This run uses the ASAP7 PDK with modified .lib files. The gates' delay, capacitance and power values were changed, so the results differ from those of the original ASAP7. The other PDK files (.lef, .gds, wire RC) are unchanged.

==> src/rtl/wb_cmd_master.sv <==
// Wishbone B4 classic initiator: turns one ready/valid command into one single
// read/write bus cycle and returns read data or a timeout error as a response.
module wb_cmd_master #(
    parameter int TIMEOUT = 255,
    parameter int TO_W    = 8
) (
    input  logic        wb_clk_i,
    input  logic        wb_rst_i,
    input  logic        cmd_valid,
    output logic        cmd_ready,
    input  logic        cmd_we,
    input  logic [31:0] cmd_adr,
    input  logic [31:0] cmd_dat,
    input  logic [3:0]  cmd_sel,
    output logic        rsp_valid,
    input  logic        rsp_ready,
    output logic [31:0] rsp_dat,
    output logic        rsp_err,
    output logic        wbm_cyc_o,
    output logic        wbm_stb_o,
    output logic        wbm_we_o,
    output logic [3:0]  wbm_sel_o,
    output logic [31:0] wbm_adr_o,
    output logic [31:0] wbm_dat_o,
    input  logic [31:0] wbm_dat_i,
    input  logic        wbm_ack_i,
    output logic        busy
);

    localparam logic [1:0] IDLE = 2'd0;
    localparam logic [1:0] BUS  = 2'd1;
    localparam logic [1:0] RESP = 2'd2;

    localparam logic [TO_W-1:0] TO_LAST = TO_W'(TIMEOUT - 1);

    logic [1:0]      state_reg;
    logic [TO_W-1:0] to_cnt_reg;
    logic            cyc_reg;
    logic            we_reg;
    logic [3:0]      sel_reg;
    logic [31:0]     adr_reg;
    logic [31:0]     dat_reg;
    logic [31:0]     rsp_dat_reg;
    logic            rsp_err_reg;

    always_ff @(posedge wb_clk_i) begin
        if (wb_rst_i) begin
            state_reg   <= IDLE;
            to_cnt_reg  <= '0;
            cyc_reg     <= 1'b0;
            we_reg      <= 1'b0;
            sel_reg     <= '0;
            adr_reg     <= '0;
            dat_reg     <= '0;
            rsp_dat_reg <= '0;
            rsp_err_reg <= 1'b0;
        end else begin
            case (state_reg)
                IDLE: begin
                    if (cmd_valid) begin
                        we_reg     <= cmd_we;
                        sel_reg    <= cmd_sel;
                        adr_reg    <= cmd_adr;
                        dat_reg    <= cmd_dat;
                        cyc_reg    <= 1'b1;
                        to_cnt_reg <= '0;
                        state_reg  <= BUS;
                    end
                end
                BUS: begin
                    // ACK takes priority over a timeout landing on the same cycle
                    if (wbm_ack_i) begin
                        cyc_reg     <= 1'b0;
                        we_reg      <= 1'b0;
                        rsp_dat_reg <= we_reg ? 32'd0 : wbm_dat_i;
                        rsp_err_reg <= 1'b0;
                        state_reg   <= RESP;
                    end else if (to_cnt_reg == TO_LAST) begin
                        cyc_reg     <= 1'b0;
                        we_reg      <= 1'b0;
                        rsp_dat_reg <= 32'd0;
                        rsp_err_reg <= 1'b1;
                        state_reg   <= RESP;
                    end else begin
                        to_cnt_reg <= to_cnt_reg + 1'b1;
                    end
                end
                RESP: begin
                    if (rsp_ready) begin
                        state_reg <= IDLE;
                    end
                end
                default: state_reg <= IDLE;
            endcase
        end
    end

    assign cmd_ready = (state_reg == IDLE);
    assign rsp_valid = (state_reg == RESP);
    assign busy      = (state_reg != IDLE);
    assign rsp_dat   = rsp_dat_reg;
    assign rsp_err   = rsp_err_reg;
    assign wbm_cyc_o = cyc_reg;
    assign wbm_stb_o = cyc_reg;
    assign wbm_we_o  = we_reg;
    assign wbm_sel_o = sel_reg;
    assign wbm_adr_o = adr_reg;
    assign wbm_dat_o = dat_reg;

endmodule

==> config.mk <==
export PLATFORM = asap7
export DESIGN_NAME = wb_cmd_master
export DESIGN_NICKNAME = d
export VERILOG_FILES = /design/src/rtl/wb_cmd_master.sv
export SDC_FILE = /design/constraint.sdc
export NUM_CORES = 1
export LEC_CHECK = 0
export ABC_AREA = 1
export BC_NLDM_LIB_FILES = /design/modified/asap7sc7p5t_AO_RVT_FF_nldm_211120.lib /design/modified/asap7sc7p5t_INVBUF_RVT_FF_nldm_220122.lib /design/modified/asap7sc7p5t_OA_RVT_FF_nldm_211120.lib /design/modified/asap7sc7p5t_SIMPLE_RVT_FF_nldm_211120.lib /design/modified/asap7sc7p5t_SEQ_RVT_FF_nldm_220123.lib
export BUFFER_PORTS_ARGS = -buffer_cell BUFx2_ASAP7_75t_R
export CAP_MARGIN = 20
export CORE_MARGIN = 2.5
export CORE_UTILIZATION = 40
export CORNER = BC
export DETAILED_ROUTE_END_ITERATION = 16
export PLACE_DENSITY = 0.74
export SYNTH_ARGS = -nofsm -noshare
export SYNTH_HDL_FRONTEND = slang
export SYNTH_SLANG_ARGS = --single-unit
==> constraint.sdc <==
# times in ps, capacitances in fF
create_clock -name wb_clk_i -period 284 [get_ports wb_clk_i]
set_input_delay 56.8 -clock wb_clk_i [delete_from_list [all_inputs] [get_ports wb_clk_i]]
set_output_delay 56.8 -clock wb_clk_i [all_outputs]
set_load 1 [all_outputs]
==> asap7_excerpts/config.mk <==
# Some lines of asap7/config.mk
# A value set with ?= is a default, which the design's own settings replace.
export DONT_USE_CELLS          = *x1p*_ASAP7* *xp*_ASAP7*
export DONT_USE_CELLS          += SDF* ICG*
export IO_PLACER_H             ?= M4
export IO_PLACER_V             ?= M5
export MIN_ROUTING_LAYER       ?= M2
export MIN_CLK_ROUTING_LAYER   ?= M4
export MAX_ROUTING_LAYER       ?= M7
==> asap7_excerpts/tech.lef <==
# Some lines of asap7/lef/asap7_tech_1x_201209.lef
LAYER M2
  TYPE ROUTING ;
  DIRECTION HORIZONTAL ;
  WIDTH 0.018 ;
  PITCH 0.045 0.036 ;
END M2
LAYER M3
  TYPE ROUTING ;
  DIRECTION VERTICAL ;
  PITCH 0.036 ;
  WIDTH 0.018 ;
END M3
LAYER M4
  TYPE ROUTING ;
  DIRECTION HORIZONTAL ;
  PITCH 0.048 ;
  WIDTH 0.024 ;
END M4
LAYER M5
  TYPE ROUTING ;
  DIRECTION VERTICAL ;
  PITCH 0.048 ;
  WIDTH 0.024 ;
END M5
LAYER M6
  TYPE ROUTING ;
  DIRECTION HORIZONTAL ;
  PITCH 0.064 ;
  WIDTH 0.032 ;
END M6
LAYER M7
  TYPE ROUTING ;
  DIRECTION VERTICAL ;
  PITCH 0.064 ;
  WIDTH 0.032 ;
  TYPE ROUTING ;
  DIRECTION VERTICAL ;
END M7
# Some lines of asap7/lef/asap7sc7p5t_28_R_1x_220121a.lef
SITE asap7sc7p5t
  CLASS CORE ;
  SIZE 0.054 BY 0.270 ;
END asap7sc7p5t
==> asap7_excerpts/setRC.tcl <==
# Some lines of asap7/setRC.tcl
# Resistance in kohm and capacitance in fF, per um of wire. Final timing uses extracted values instead.
set_layer_rc -layer M2 -resistance 4.62311E-02 -capacitance 1.84542E-01
set_layer_rc -layer M3 -resistance 3.63251E-02 -capacitance 1.53955E-01
set_layer_rc -layer M4 -resistance 2.03083E-02 -capacitance 1.89434E-01
set_layer_rc -layer M5 -resistance 1.93005E-02 -capacitance 1.71593E-01
set_layer_rc -layer M6 -resistance 1.18619E-02 -capacitance 1.76146E-01
set_layer_rc -layer M7 -resistance 1.25311E-02 -capacitance 1.47030E-01
set_wire_rc -signal -resistance 3.23151E-02 -capacitance 1.73323E-01
set_wire_rc -clock -resistance 5.13971E-02 -capacitance 1.44549E-01
==> asap7_excerpts/modified/cells.lib <==
/* modified .lib (not the original values) */
/* An excerpt, not the whole library; the values are the modified ones that the flow read. Cells:
   for some kinds of gate, the type with the most total area after synthesis of the first run. It
   also covers part of the worst setup path after synthesis of the first run. Some of that path's
   arcs have their delay table, with only the index points near the path's slews and loads. Where
   several tables fit an arc's edges, the slowest sets its delay; tables that set no delay on this
   path are left out. Further tables are examples, with their first few index points only. Units and
   nominal conditions, the same in each file, are given once. Other cells, attributes and tables are
   omitted. */
/* /design/modified/asap7sc7p5t_AO_RVT_FF_nldm_211120.lib (modified) */
library (asap7sc7p5t_AO_RVT_FF_nldm_211120) {
  delay_model : table_lookup;
  capacitive_load_unit (1,ff);
  leakage_power_unit : "1pW";
  time_unit : "1ps";
  voltage_unit : "1V";
  nom_voltage : 0.77;
  lu_table_template (delay_template_7x7_x1) {
    variable_1 : input_net_transition;
    variable_2 : total_output_net_capacitance;
  }
  cell (AOI21x1_ASAP7_75t_R) {
    area : 0.11664;
    leakage_power () {
      value : 43.628;
    }
    pin (Y) {
      direction : output;
      function : "(!A1 * !B) + (!A2 * !B)";
      timing () {
        related_pin : "A1";
        timing_sense : negative_unate;
        timing_type : combinational;
        cell_rise (delay_template_7x7_x1) {
          index_1 ("5, 10, 20");
          index_2 ("0.36, 0.72, 1.44");
          values ( \
            "3.81961, 4.4828, 5.7464", \
            "4.42134, 5.1586, 6.4441", \
            "5.24461, 6.09354, 7.60915" \
          );
        }
      }
    }
    pin (A1) {
      direction : input;
      capacitance : 0.830659;
    }
    pin (A2) {
      direction : input;
      capacitance : 0.730146;
    }
    pin (B) {
      direction : input;
      capacitance : 0.831885;
    }
  }
}
/* /design/modified/asap7sc7p5t_INVBUF_RVT_FF_nldm_220122.lib (modified) */
library (asap7sc7p5t_INVBUF_RVT_FF_nldm_211120) {
  lu_table_template (delay_template_7x7_x1) {
    variable_1 : input_net_transition;
    variable_2 : total_output_net_capacitance;
  }
  power_lut_template (power_template_7x7_x1) {
    variable_1 : input_transition_time;
    variable_2 : total_output_net_capacitance;
  }
  cell (BUFx2_ASAP7_75t_R) {
    area : 0.0729;
    leakage_power () {
      value : 42.6195;
    }
    pin (Y) {
      direction : output;
      function : "A";
    }
    pin (A) {
      direction : input;
      capacitance : 0.461634;
    }
  }
  cell (BUFx3_ASAP7_75t_R) {
    area : 0.08748;
    pin (Y) {
      direction : output;
      function : "A";
      timing () {
        related_pin : "A";
        timing_sense : positive_unate;
        timing_type : combinational;
        cell_rise (delay_template_7x7_x1) {
          index_1 ("5, 10, 20, 40");
          index_2 ("5.76, 11.52, 23.04");
          values ( \
            "13.0965, 17.4014, 25.7303", \
            "14.3082, 18.6069, 26.937", \
            "16.5195, 20.7834, 29.1162", \
            "19.489, 23.8277, 32.1235" \
          );
        }
      }
    }
    pin (A) {
      direction : input;
      capacitance : 0.55481;
    }
  }
  cell (BUFx6f_ASAP7_75t_R) {
    area : 0.1458;
    pin (Y) {
      direction : output;
      function : "A";
      timing () {
        related_pin : "A";
        timing_sense : positive_unate;
        timing_type : combinational;
        cell_fall (delay_template_7x7_x1) {
          index_1 ("5, 10");
          index_2 ("5.76, 11.52, 23.04");
          values ( \
            "10.7673, 12.9873, 16.9254", \
            "12.1371, 14.3735, 18.3037" \
          );
        }
      }
    }
    pin (A) {
      direction : input;
      capacitance : 1.06653;
    }
  }
  cell (INVx1_ASAP7_75t_R) {
    area : 0.04374;
    leakage_power () {
      value : 16.6343;
    }
    pin (Y) {
      direction : output;
      function : "!A";
      internal_power () {
        related_pin : "A";
        rise_power (power_template_7x7_x1) {
          index_1 ("5, 10");
          index_2 ("0.72, 1.44, 2.88");
          values ( \
            "0.142064, 0.146313, 0.149799", \
            "0.136783, 0.13934, 0.141928" \
          );
        }
      }
    }
    pin (A) {
      direction : input;
      capacitance : 0.69739;
    }
  }
  cell (INVx3_ASAP7_75t_R) {
    area : 0.0729;
    pin (Y) {
      direction : output;
      function : "!A";
      timing () {
        related_pin : "A";
        timing_sense : negative_unate;
        timing_type : combinational;
        cell_rise (delay_template_7x7_x1) {
          index_1 ("5, 10");
          index_2 ("1.44, 2.88");
          values ( \
            "3.03403, 3.95575", \
            "3.86668, 5.07074" \
          );
        }
      }
    }
    pin (A) {
      direction : input;
      capacitance : 1.99864;
    }
  }
}
/* /design/modified/asap7sc7p5t_OA_RVT_FF_nldm_211120.lib (modified) */
library (asap7sc7p5t_OA_RVT_FF_nldm_211120) {
  lu_table_template (delay_template_7x7_x1) {
    variable_1 : input_net_transition;
    variable_2 : total_output_net_capacitance;
  }
  power_lut_template (power_template_7x7_x1) {
    variable_1 : input_transition_time;
    variable_2 : total_output_net_capacitance;
  }
  cell (OA21x2_ASAP7_75t_R) {
    area : 0.10206;
    leakage_power () {
      value : 68.6679;
    }
    pin (Y) {
      direction : output;
      function : "(A1 * B) + (A2 * B)";
      timing () {
        related_pin : "B";
        timing_sense : positive_unate;
        timing_type : combinational;
        when : "(A1 * !A2)";
        cell_rise (delay_template_7x7_x1) {
          index_1 ("5, 10, 20, 40");
          index_2 ("1.44, 2.88, 5.76");
          values ( \
            "9.08354, 10.512, 12.9641", \
            "9.59767, 11.0253, 13.4775", \
            "10.6017, 12.0273, 14.4815", \
            "12.1593, 13.6221, 16.1128" \
          );
        }
      }
      internal_power () {
        related_pin : "B";
        when : "(!A1 * A2)";
        rise_power (power_template_7x7_x1) {
          index_1 ("5, 10, 20");
          index_2 ("1.44, 2.88");
          values ( \
            "0.183513, 0.192006", \
            "0.178526, 0.186455", \
            "0.174507, 0.180181" \
          );
        }
      }
    }
    pin (A1) {
      direction : input;
      capacitance : 0.643091;
    }
    pin (A2) {
      direction : input;
      capacitance : 0.67443;
    }
    pin (B) {
      direction : input;
      capacitance : 0.661774;
    }
  }
}
/* /design/modified/asap7sc7p5t_SIMPLE_RVT_FF_nldm_211120.lib (modified) */
library (asap7sc7p5t_SIMPLE_RVT_FF_nldm_250407) {
  lu_table_template (delay_template_7x7) {
    variable_1 : input_net_transition;
    variable_2 : total_output_net_capacitance;
  }
  cell (NAND2x1_ASAP7_75t_R) {
    area : 0.08748;
    cell_leakage_power : 36.5114;
    leakage_power () {
      value : 36.5114;
    }
    pin (Y) {
      direction : output;
      function : "(!A) + (!B)";
      timing () {
        related_pin : "A";
        timing_sense : negative_unate;
        timing_type : combinational;
        cell_rise (delay_template_7x7) {
          index_1 ("5, 10");
          index_2 ("0.72, 1.44");
          values ( \
            "3.95502, 4.97617", \
            "4.79093, 5.81818" \
          );
        }
      }
    }
    pin (A) {
      direction : input;
      capacitance : 1.02503;
    }
    pin (B) {
      direction : input;
      capacitance : 1.02652;
    }
  }
  cell (NOR2x1_ASAP7_75t_R) {
    area : 0.08748;
    cell_leakage_power : 34.4047;
    leakage_power () {
      value : 34.4047;
    }
    pin (Y) {
      direction : output;
      function : "(!A * !B)";
      timing () {
        related_pin : "A";
        timing_sense : negative_unate;
        timing_type : combinational;
        cell_rise (delay_template_7x7) {
          index_1 ("5, 10");
          index_2 ("0.72, 1.44");
          values ( \
            "5.69748, 7.28375", \
            "6.72087, 8.35777" \
          );
        }
      }
    }
    pin (A) {
      direction : input;
      capacitance : 0.969602;
    }
    pin (B) {
      direction : input;
      capacitance : 0.982729;
    }
  }
  cell (OR4x1_ASAP7_75t_R) {
    area : 0.10206;
    cell_leakage_power : 40.9741;
    leakage_power () {
      value : 40.9741;
    }
    pin (Y) {
      direction : output;
      function : "(A) + (B) + (C) + (D)";
      timing () {
        related_pin : "A";
        timing_sense : positive_unate;
        timing_type : combinational;
        cell_rise (delay_template_7x7) {
          index_1 ("5, 10");
          index_2 ("0.72, 1.44");
          values ( \
            "7.24975, 8.74663", \
            "8.28562, 9.7843" \
          );
        }
      }
    }
    pin (A) {
      direction : input;
      capacitance : 0.532113;
    }
    pin (B) {
      direction : input;
      capacitance : 0.497052;
    }
    pin (C) {
      direction : input;
      capacitance : 0.495991;
    }
    pin (D) {
      direction : input;
      capacitance : 0.510659;
    }
  }
  cell (XOR2x1_ASAP7_75t_R) {
    area : 0.17496;
    cell_leakage_power : 89.4706;
    leakage_power () {
      value : 89.4706;
    }
    pin (Y) {
      direction : output;
      function : "(A * !B) + (!A * B)";
      timing () {
        related_pin : "A";
        timing_sense : non_unate;
        timing_type : combinational;
        cell_rise (delay_template_7x7) {
          index_1 ("5, 10, 20");
          index_2 ("0.72, 1.44");
          values ( \
            "5.8392, 7.25641", \
            "6.65254, 8.07621", \
            "7.90984, 9.55533" \
          );
        }
      }
    }
    pin (A) {
      direction : input;
      capacitance : 1.1393;
    }
    pin (B) {
      direction : input;
      capacitance : 1.13694;
    }
  }
}
/* /design/modified/asap7sc7p5t_SEQ_RVT_FF_nldm_220123.lib (modified) */
library (asap7sc7p5t_SEQ_RVT_FF_nldm_220123) {
  lu_table_template (delay_template_7x7) {
    variable_1 : input_net_transition;
    variable_2 : total_output_net_capacitance;
  }
  power_lut_template (passive_power_template_7x1) {
    variable_1 : input_transition_time;
  }
  cell (DFFHQNx1_ASAP7_75t_R) {
    area : 0.2916;
    leakage_power () {
      value : 135.628;
    }
    pin (QN) {
      direction : output;
      function : "IQN";
      timing () {
        related_pin : "CLK";
        timing_sense : non_unate;
        timing_type : rising_edge;
        cell_rise (delay_template_7x7) {
          index_1 ("5, 10");
          index_2 ("0.72, 1.44");
          values ( \
            "21.2656, 23.3643", \
            "22.2565, 24.3302" \
          );
        }
      }
    }
    pin (CLK) {
      direction : input;
      capacitance : 0.469809;
      internal_power () {
        when : "(!D * !QN)";
        fall_power (passive_power_template_7x1) {
          index_1 ("5, 10, 20");
          values ( \
            "0.635046, 0.62992, 0.625358" \
          );
        }
      }
    }
    pin (D) {
      direction : input;
      capacitance : 0.559215;
    }
    ff (IQN,IQNN) {
      clocked_on : "CLK";
      next_state : "!D";
    }
  }
}
(results with the modified .lib)
# Word level (Yosys, flattened, before mapping)

Index checks and enable logic that the tools add are counted.

Flip-flop bits (word level): 113
Bits of input ports: 106
Word-level logic and storage cells: 47

$add $sub $neg: 1
Equal/unequal tests: 8
Multiplexer cells: 20
Reductions and logical operators: 9

Operator list:

| kind                                                  | number |
|---|---|
| 2-to-1 mux 32 bit                                     | 3 |
| 2-to-1 mux 8 bit                                      | 3 |
| one-hot mux 8 bit (2 select lines)                    | 1 |
| adder 8 x 1 -> 8 bit, second input constant           | 1 |
| equality test 8 bit, second input constant            | 1 |
| 2-to-1 mux 2 bit                                      | 4 |
| 2-to-1 mux 1 bit                                      | 6 |
| inequality test 2 bit, second input constant          | 3 |
| one-hot mux 2 bit (3 select lines)                    | 1 |
| AND reduction 3 bit                                   | 2 |
| nonzero test 2 bit                                    | 3 |
| one-hot mux 1 bit (2 select lines)                    | 2 |
| AND reduction 2 bit                                   | 2 |
| AND reduction 4 bit                                   | 1 |
| inequality test 3 bit, second input constant          | 1 |
| equality test 2 x 1 -> 1 bit, second input constant   | 1 |
| equality test 2 bit, second input constant            | 1 |
| logical NOT 2 bit                                     | 1 |
| inequality test 2 x 1 -> 1 bit, second input constant | 1 |

# Longest topological paths before layout

Gate-level depths: netlist of the first run.

Depth in word-level cells: 4
Mapped depth: 9
Depth with buffers taken out: 9

# Worst setup path after synthesis of the first run

Ideal clock, no wire load.

Path kind: input to register
Start: in wb_rst_i
End: reg adr_reg[10] (netlist: wbm_adr_o[10])
Setup time: 9.3 ps
Data arrival time: 118.5 ps
Required time: 274.7 ps
Slack: 156.3 ps
Cell stages on the path: 6
Buffers on the path: 3
Path through: BUFx6f -> INVx3 -> BUFx3 -> BUFx3 -> OA21x2 -> OA21x2

RTL lines:

| item                   | RTL line | source |
|---|---|---|
| start: declaration     | 8        | `input logic wb_rst_i,` |
| end signal: assignment | 63       | `adr_reg <= cmd_adr;` |
| end: declaration       | 41       | `logic [31:0] adr_reg;` |

# Worst setup path in the final report of the first run

Start: reg we_reg (netlist: wbm_we_o)
End: out wbm_we_o

RTL lines:

| item                     | RTL line | source |
|---|---|---|
| start: declaration       | 39       | `logic we_reg;` |
| start signal: assignment | 61       | `we_reg <= cmd_we;` |
| end: declaration         | 21       | `output logic wbm_we_o,` |

No word-level cell between the ends.

# The excerpt's cells in the synthesized netlist of the first run

Cells by type:

| cell                          | number | area of all instances (µm²) |
|---|---|---|
| DFFHQNx1                      | 113    | 32.951 |
| OA21x2                        | 136    | 13.880 |
| INVx1                         | 148    | 6.474 |
| AOI21x1                       | 50     | 5.832 |
| NAND2x1                       | 63     | 5.511 |
| OR4x1                         | 34     | 3.470 |
| BUFx2                         | 23     | 1.677 |
| BUFx3                         | 9      | 0.787 |
| NOR2x1                        | 6      | 0.525 |
| BUFx6f                        | 3      | 0.437 |
| INVx3                         | 3      | 0.219 |
| XOR2x1                        | 1      | 0.175 |
| types not in the excerpt (10) | 29     | 4.053 |
| total                         | 618    | 75.991 |

# Cell delays on the worst setup path before layout of the first run

Ideal clock, no wire load.

Path kind: input to register
Input arrival: 56.8 ps

Arc by arc:

| cell   | timing arc | edge in and out | input slew (ps) | load capacitance (fF) | cell delay (ps) | arrival at the output (ps) |
|---|---|---|---|---|---|---|
| BUFx6f | A -> Y     | fall -> fall    | 0.0             | 6.90                  | 9.8             | 66.6 |
| INVx3  | A -> Y     | fall -> rise    | 7.5             | 2.86                  | 4.5             | 71.1 |
| BUFx3  | A -> Y     | rise -> rise    | 5.6             | 6.51                  | 13.8            | 84.9 |
| BUFx3  | A -> Y     | rise -> rise    | 13.0            | 7.39                  | 16.2            | 101.1 |
| OA21x2 | B -> Y     | rise -> rise    | 14.5            | 0.66                  | 9.3             | 110.4 |
| OA21x2 | B -> Y     | rise -> rise    | 3.7             | 0.56                  | 8.1             | 118.5 |

Data arrival time: 118.5 ps
Required time: 274.7 ps
Slack: 156.3 ps

(results with the modified .lib)
==> flow_metrics.env, run 1 <==
export IMPL_syn_avg_cell_area_sq_um=0.123
export IMPL_synth_cells=618
export IMPL_via_per_inst=6.07
export IMPL_clkPwrFrac_pct=46.7
export IMPL_worst_pin_slew_ps=126
export IMPL_p_comb_share_pct=16.4
export IMPL_m2_length_microns=729
export IMPL_grt_pass1_vias=5260
export IMPL_cts_buffers=17
export IMPL_root_buffer="BUFx4"
export IMPL_dieWidth_microns=18.8
export IMPL_wl_m3_microns=694
export IMPL_power_density_nw_per_um2=16600
export IMPL_grt_overflow=0
export IMPL_grt_setup_unrepaired="no"
export IMPL_r2r_end="rsp_dat[3]"
export IMPL_clkLatencyLatePin_ps=45
export IMPL_synth_seq_cells=113
export IMPL_most_common_layout_cells="BUFx2 (212), INVx1 (148), OA21x2 (136)"
export IMPL_finalNonFillerCells=923
export IMPL_p_seq_share_pct=36.9
export IMPL_critPathRequiredTime_ps=227
export IMPL_worst_ep_arrival_time_ps=136
export IMPL_dr_pass1_iters=4
export IMPL_synth_compound_area_share_pct=27.1
export IMPL_grt_max_degree=70
export IMPL_p_int_mw=1.18
export IMPL_grt_pass1_wl_microns=2880
export IMPL_syn_num_nets=724
export IMPL_syn_to_final_growth_pct=26.1
export IMPL_startpoint="wbm_we_o"
export IMPL_reg2reg_depth=6
export IMPL_netlist_area_sq_um=76.0
export IMPL_synth_comb_area_leader="compound AO/OA/AOI/OAI gates"
export IMPL_leakage_nw=37.1
export IMPL_final_nets=916
export IMPL_worstSetupStartpointType="flip-flop"
export IMPL_slew_headroom_pct=60.5
export IMPL_drv_slew=0
export IMPL_yosys_area_share_simple_pct=13.9
export IMPL_finalSetupTns_ps=0
export IMPL_period_share_pct=68.0
export IMPL_die_area_sq_um=353
export IMPL_yosysSeqAreaShare_pct=43.4
export IMPL_synthDistinctLibCells=22
export IMPL_yosysWarnings=1
export IMPL_io_pins=213
export IMPL_fmax_mhz=5180
export IMPL_finalClockSkew_ps=3.26
export IMPL_place_ws_ps=90.7
export IMPL_synth_largest_area_cell="DFFHQNx1"
export IMPL_die_y_microns=18.8
export IMPL_crit_end="wbm_we_o"
export IMPL_ys_top_cells_by_area="DFFHQNx1 (43%), OA21x2 (18%), INVx1 (8.5%)"
export IMPL_outcome="completed"
export IMPL_place_inst=891
export IMPL_core_sq_um=185
export IMPL_wirelength_microns=1960
export IMPL_synth_top_cell_area_share_pct=43.4
export IMPL_initial_core_util_pct=41.0
export IMPL_num_vias=5603
export IMPL_whs_ps=21.3
export IMPL_cts_buffer_depth=2
export IMPL_crit_path_max_incr_delay_ps=43
export IMPL_cts_resized=0
export IMPL_finalSetupViolations=0
export IMPL_hold_path_depth=1
export IMPL_ant_nets=0
export IMPL_hpwl_microns=1480
export IMPL_finalHoldViolCount=0
export IMPL_cp_max_fo=34
export IMPL_path_clk_slew_ps=9
export IMPL_crit_path_end_kind="output port"
export IMPL_num_rows=50
export IMPL_switchingPower_mw=0.417
export IMPL_r2r_setup_slack_ps=115
export IMPL_worst_path_max_delay_cell="INVx1"
export IMPL_cap_violations=0
export IMPL_drive_gt1_share_pct=48.5
export IMPL_cts_sinks=113
export IMPL_ctsHtreeMaxLevel=4
export IMPL_worst_setup_path_type="reg -> out"
export IMPL_synth_adder_area_share_pct=0
export IMPL_drt_iter0_markers=109
export IMPL_diodes=0
export IMPL_wl_per_cell_microns=2.12
export IMPL_hold_class="reg -> reg"
export IMPL_gp_congestion=0.550
export IMPL_path_cells="INVx1 -> BUFx2"
export IMPL_io_buffers=212
export IMPL_wl_m4_microns=359
export IMPL_peakVddDrop_v=0.00476
export IMPL_synth_xor_area_share_pct=0.441
export IMPL_track_usage_pct=6.57
export IMPL_fin_crit_ps=193
export IMPL_hold_buffers=0
export IMPL_swShare_pct=26.1
export IMPL_fin_ws_ps=90.9
export IMPL_cts_setup_buffers=0
export IMPL_drc_errors=0
export IMPL_post_route_util_pct=51.8
export IMPL_r2r_start="state_reg[0]"
export IMPL_layout_commonest_cell="BUFx2"
export IMPL_cts_tree="built"
## worst min path at each step
stage / startpoint / endpoint / slack [ps]
floorplan: rsp_err / rsp_err / 20
global placement: rsp_err / rsp_err / 21
detailed placement: rsp_err / rsp_err / 21
CTS: cmd_we / wbm_we_o / 22
global route: cmd_we / wbm_we_o / 20
finish: rsp_err / rsp_err / 21
## layer usage
metal | vias to the layer above | global-route usage, % | part of all wire [%]
M1 | 2312 | - | -
M2 | 2779 | 13.8 | 37
M3 | 381 | 9.93 | 35
M4 | 131 | 5.74 | 18
M5 | 0 | 3.59 | 8.9
M6 | 0 | 0 | 0
M7 | - | 0 | 0
## cells in the mapped netlist (all sizes together)
library cell,count
NAND3,1
AOI21,50
NAND2,67
OR2,2
AO21,3
OR4,34
BUF,42
XOR2,2
OA21,136
OAI21,5
NOR2,7
DFFHQN,113
INV,156
## worst max-delay path, delay by kind of cell, from the launching register on
kind | cells | cell delay [ps]
buffers and inverters | 2 | 65
DFF | 1 | 21
## area by class of cell
class | instances | area, sq um
tap | 100 | 2.92
multi-input combinational | 307 | 31.5
inverter | 156 | 6.98
clock buffer | 21 | 4.80
sequential | 113 | 33.0
fill | 950 | 89.3
timing repair buffer | 215 | 15.8
clock inverter | 11 | 0.962
## power groups by stage
stage | clock network [mW] | logic (mW) | registers [mW]
final | 0.745 | 0.262 | 0.589
after global routing | 0.775 | 0.278 | 0.589
after floorplan | 0 | 0.190 | 0.599
after global placement | 0 | 0.264 | 0.600
after CTS | 0.754 | 0.266 | 0.589
after detailed placement | 0 | 0.264 | 0.600
## per-stage QoR
step / total power [mW] / area, sq um
finish: 1.60 / 95.8
global route: 1.64 / 95.8
CTS: 1.61 / 95.8
detailed placement: 0.865 / 90.1
global placement: 0.864 / 90.1
floorplan: 0.789 / 76.0
## cell families (layout without fill, tap and decap cells)
family	count (synthesis)	count (layout)
DFF	113	113
and+or+nand+nor	111	111
AOI/OAI and AO/OA	194	194
buffers and inverters	198	403
xor gates and xnor gates	2	2
(Power assumes the default switching activity.)
==> run 2, diff against run 1 <==
- PLACE_DENSITY: 0.74 -> 0.76
- clock period: 284 -> 157 ps (I/O delays scaled with it)
(results with the modified .lib)
==> flow_metrics.env, run 2 (synthesis results as in run 1) <==
export IMPL_hpwl_microns=1550
export IMPL_finalHoldViolCount=0
export IMPL_whs_ps=2.29
export IMPL_cts_resized=0
export IMPL_dieWidth_microns=18.8
export IMPL_critPathRequiredTime_ps=126
export IMPL_hold_buffers=23
export IMPL_fin_ws_ps=21.3
export IMPL_hold_path_endpoint="wbm_dat_o[20]"
export IMPL_cts_sinks=113
export IMPL_finalSetupTns_ps=0
export IMPL_period_share_pct=86.4
export IMPL_switchingPower_mw=0.734
export IMPL_dr_pass1_iters=4
export IMPL_die_area_sq_um=353
export IMPL_final_nets=971
export IMPL_post_route_util_pct=54.4
export IMPL_crit_path_end_kind="output port"
export IMPL_cts_buffer_depth=2
export IMPL_path_cells="INVx2 -> OR2x2 -> INVx1 -> BUFx2"
export IMPL_ant_nets=0
export IMPL_slew_headroom_pct=69.0
export IMPL_worst_setup_path_type="reg -> out"
export IMPL_worst_ep_arrival_time_ps=104
export IMPL_total_power_mw=3.03
export IMPL_grt_pass1_wl_microns=2980
export IMPL_outcome="completed"
export IMPL_cts_buffers=17
export IMPL_p_comb_share_pct=16.7
export IMPL_cts_tree="built"
export IMPL_swShare_pct=24.2
export IMPL_finalClockSkew_ps=3.67
export IMPL_syn_to_final_growth_pct=32.5
export IMPL_fin_crit_ps=136
export IMPL_diodes=0
export IMPL_hold_path_depth=3
export IMPL_clkPwrFrac_pct=48.2
export IMPL_worst_path_max_delay_cell="DFFHQNx1"
export IMPL_reg2reg_depth=6
export IMPL_clkLatencyLatePin_ps=45
export IMPL_initial_core_util_pct=41.0
export IMPL_r2r_setup_slack_ps=35
export IMPL_io_pins=213
export IMPL_root_buffer="BUFx4"
export IMPL_cap_violations=0
export IMPL_cts_setup_buffers=0
export IMPL_p_seq_share_pct=35.1
export IMPL_gp_congestion=0.566
export IMPL_num_vias=5923
export IMPL_cp_max_fo=2
export IMPL_core_sq_um=185
export IMPL_grt_overflow=0
export IMPL_r2r_end="wbm_adr_o[21]"
export IMPL_wirelength_microns=2040
export IMPL_grt_setup_unrepaired="no"
export IMPL_track_usage_pct=6.82
export IMPL_fmax_mhz=7370
export IMPL_die_y_microns=18.8
export IMPL_min_from="cmd_dat[20]"
export IMPL_grt_max_degree=60
export IMPL_hold_class="in -> reg"
export IMPL_final_fill_count=947
export IMPL_grt_pass1_vias=5389
export IMPL_worstSetupStartpointType="flip-flop"
export IMPL_place_ws_ps=38.2
export IMPL_peakVddDrop_v=0.00927
export IMPL_io_buffers=212
export IMPL_wl_per_cell_microns=2.08
export IMPL_r2r_start="state_reg[1]"
export IMPL_drive_gt1_share_pct=51.7
export IMPL_via_per_inst=6.06
export IMPL_leakage_nw=38.8
export IMPL_drt_iter0_markers=153
export IMPL_power_density_nw_per_um2=30100
export IMPL_drc_errors=0
export IMPL_path_clk_slew_ps=8
export IMPL_worst_pin_slew_ps=99.2
export IMPL_num_rows=50
export IMPL_ctsHtreeMaxLevel=4
export IMPL_crit_path_max_incr_delay_ps=29
export IMPL_finalSetupViolations=0
export IMPL_layout_commonest_cell="BUFx2"
export IMPL_drv_slew=0
export IMPL_most_common_layout_cells="BUFx2 (258), INVx1 (148), OA21x2 (136)"
export IMPL_p_int_mw=2.30
[run 2: changes by cell type in the layout (fill, tap and decap cells not counted)]
cell    previous run  this run
BUFx2            212       258
BUFx3              2         8
BUFx6f             1         4
BUFx24             3         5
INVx5              3         1
BUFx4              1         2
BUFx4f             1         0
INVx2              6         7
INVx4              3         2
INVx6              1         0
[run 2: final cells by class]
cell class | count | area, sq um | area share [%]
well taps | 100 | 2.92 | 2.90
repair buffers | 270 | 20.1 | 20.0
inverters | 156 | 6.98 | 6.94
multi-input cells | 307 | 31.5 | 31.3
clock inverters | 8 | 0.612 | 0.608
clock buffers | 23 | 5.66 | 5.62
flip-flops and latches | 113 | 33.0 | 32.7
[run 2: how the worst max path moves through the flow]
stage | end | start | slack, ps
6_report | rsp_valid | state_reg[0] | 21
5_1_grt | rsp_valid | state_reg[0] | 16
4_1_cts | rsp_valid | state_reg[0] | 20
3_5_place_dp | wbm_adr_o[21] | cmd_valid | 38
3_3_place_gp | wbm_adr_o[19] | cmd_valid | 39
2_1_floorplan | wbm_adr_o[10] | wb_rst_i | 55
[run 2: layer usage]
layer	up-vias	GRT usage [%]	routed length, microns
M4	147	4.74	304
M5	0	4.49	218
M3	419	11.1	801
M7	-	0	0
M6	0	0	0
M2	2936	13.8	711
M1	2421	-	-
[run 2: critical path, delay by kind of cell (launching register included)]
kind	cells	cell delay (ps)
simple gates	1	12
flops	1	29
buf+inv	3	19
[run 2: metrics by stage]
step / instances / instance area, sq um
3_5_place_dp: 900 / 91.1
4_1_cts: 954 / 99.0
2_1_floorplan: 618 / 76.0
3_3_place_gp: 900 / 91.1
6_report: 977 / 101
5_1_grt: 977 / 101
[run 2: power by group through the flow]
stage          Sequential [mW]  Clock (mW)  Combinational, mW
6_report                  1.07        1.46              0.506
3_3_place_gp              1.09           0              0.483
4_1_cts                   1.07        1.48              0.500
5_1_grt                   1.07        1.51              0.535
3_5_place_dp              1.09           0              0.486
2_1_floorplan             1.08           0              0.344
==> run 3, diff against run 2 <==
- CORE_ASPECT_RATIO: default -> 0.7
- MAX_ROUTING_LAYER: default -> M5
(results with the modified .lib)
==> flow_metrics.env, run 3 (synthesis results as in run 1) <==
export IMPL_final_nets=994
export IMPL_grt_setup_unrepaired="no"
export IMPL_num_rows=41
export IMPL_clkLatencyLatePin_ps=44
export IMPL_syn_to_final_growth_pct=33.7
export IMPL_hold_path_depth=4
export IMPL_fmax_mhz=7410
export IMPL_outcome="completed"
export IMPL_worst_setup_path_type="reg -> out"
export IMPL_min_from="wbm_dat_i[8]"
export IMPL_hold_class="in -> reg"
export IMPL_worst_pin_slew_ps=75.6
export IMPL_cts_tree="built"
export IMPL_track_usage_pct=8.94
export IMPL_placed_area_sq_um=90.9
export IMPL_hold_path_endpoint="rsp_dat[8]"
export IMPL_place_ws_ps=41.1
export IMPL_worstSetupStartpointType="flip-flop"
export IMPL_io_pins=213
export IMPL_drt_iter0_markers=119
export IMPL_cp_max_fo=2
export IMPL_finalSetupViolations=0
export IMPL_worst_path_max_delay_cell="DFFHQNx1"
export IMPL_r2r_end="rsp_dat[27]"
export IMPL_finalClockSkew_ps=2.31
export IMPL_critPathRequiredTime_ps=126
export IMPL_layout_commonest_cell="BUFx2"
export IMPL_critPathBufInv=3
export IMPL_cap_violations=0
export IMPL_via_per_inst=6.20
export IMPL_multi_input_area_sq_um=31.5
export IMPL_slew_headroom_pct=76.4
export IMPL_drc_errors=0
export IMPL_peakVddDrop_v=0.0154
export IMPL_stdcell_area_sq_um=102
export IMPL_cts_sinks=113
export IMPL_r2r_start="to_cnt_reg[4]"
export IMPL_crit_path_end_kind="output port"
export IMPL_worst_ep_arrival_time_ps=104
export IMPL_wirelength_microns=2110
export IMPL_leakage_nw=39.2
export IMPL_path_clk_slew_ps=10
export IMPL_fin_crit_ps=135
export IMPL_drive_gt1_share_pct=52.9
export IMPL_cts_buffers=17
export IMPL_path_cells="INVx2 -> OR2x2 -> INVx1 -> BUFx2"
export IMPL_most_common_layout_cells="BUFx2 (279), INVx1 (148), OA21x2 (136)"
export IMPL_power_density_nw_per_um2=29000
export IMPL_dieWidth_microns=21.5
export IMPL_diodes=0
export IMPL_place_inst=884
export IMPL_gp_congestion=0.573
export IMPL_finalSetupTns_ps=0
export IMPL_final_fill_count=939
export IMPL_finalNonFillerCells=983
export IMPL_root_buffer="BUFx4"
export IMPL_ctsHtreeMaxLevel=4
export IMPL_grt_overflow=0
export IMPL_period_share_pct=86.0
export IMPL_reg2reg_depth=7
export IMPL_die_area_sq_um=355
export IMPL_cts_buffer_depth=2
export IMPL_finalHoldViolCount=0
export IMPL_drv_slew=0
export IMPL_ant_nets=0
export IMPL_hpwl_microns=1610
export IMPL_regArea_sq_um=33.0
export IMPL_total_power_mw=2.95
export IMPL_io_buffers=212
export IMPL_core_sq_um=182
export IMPL_grt_pass1_wl_microns=3080
export IMPL_wl_per_cell_microns=2.15
export IMPL_die_y_microns=16.5
export IMPL_r2r_setup_slack_ps=41
export IMPL_num_vias=6092
export IMPL_crit_path_max_incr_delay_ps=29
export IMPL_dr_pass1_iters=4
export IMPL_cp_top_family="flip-flops"
export IMPL_grt_max_degree=45
export IMPL_grt_pass1_vias=5399
export IMPL_fin_ws_ps=22.0
export IMPL_initial_core_util_pct=41.8
[run 3: metal layers]
metal | routed length (microns) | GRT usage [%] | vias to the layer above
M1 | - | - | 2469
M2 | 743 | 14.3 | 3049
M3 | 939 | 11.8 | 403
M4 | 224 | 3.29 | 171
M5 | 202 | 4.77 | 0
M6 | 0 | - | 0
M7 | 0 | - | -
[run 3: how the worst max path moves through the flow]
stage / from / to / slack (ps) / cells past startpoint
global placement: cmd_valid / to_cnt_reg[2] / 41 / 6
finish: state_reg[0] / rsp_valid / 22 / 4
CTS: state_reg[0] / rsp_valid / 20 / 4
global route: state_reg[0] / rsp_valid / 17 / 4
detailed placement: cmd_valid / to_cnt_reg[2] / 41 / 6
floorplan: wb_rst_i / wbm_adr_o[10] / 55 / 6
[run 3: where the power goes]
group / switching, mW / internal (mW)
logic: 0.258 / 0.266
registers: 0.0240 / 1.04
clock network: 0.489 / 0.873
total: 0.770 / 2.18
[run 3: final cells by class]
cell class	instances	share of cell area (%)
sequential	113	32.4
multi-input combinational	307	31.0
timing repair buffer	293	21.6
inverter	156	6.87
clock buffer	22	4.84
tap	82	2.35
clock inverter	10	0.904
[run 3: through the flow]
| stage | hold WS, ps | util, % |
|---|---|---|
| after CTS | 0.0879 | 53.3 |
| after detailed placement | 22.3 | 50.0 |
| after floorplan | 20.3 | - |
| after global routing | 0.0169 | 55.9 |
| after global placement | 20.9 | 50.0 |
| final | 2.39 | 55.9 |
[run 3: worst min-delay path: cells and delay by family]
| family | cells | cell delay [ps] |
|---|---|---|
| buf+inv | 2 | 11 |
| simple gates | 1 | 8 |
| compound gates | 1 | 4 |
[run 3: repair_timing]
item | 4_1_cts | 5_1_grt
setup buffers | 0 | 0
endpoints found under the setup margin | 0 | 0
resized for setup | 0 | 0
hold buffers | 3 | 64
endpoints found under the hold margin | 3 | 64
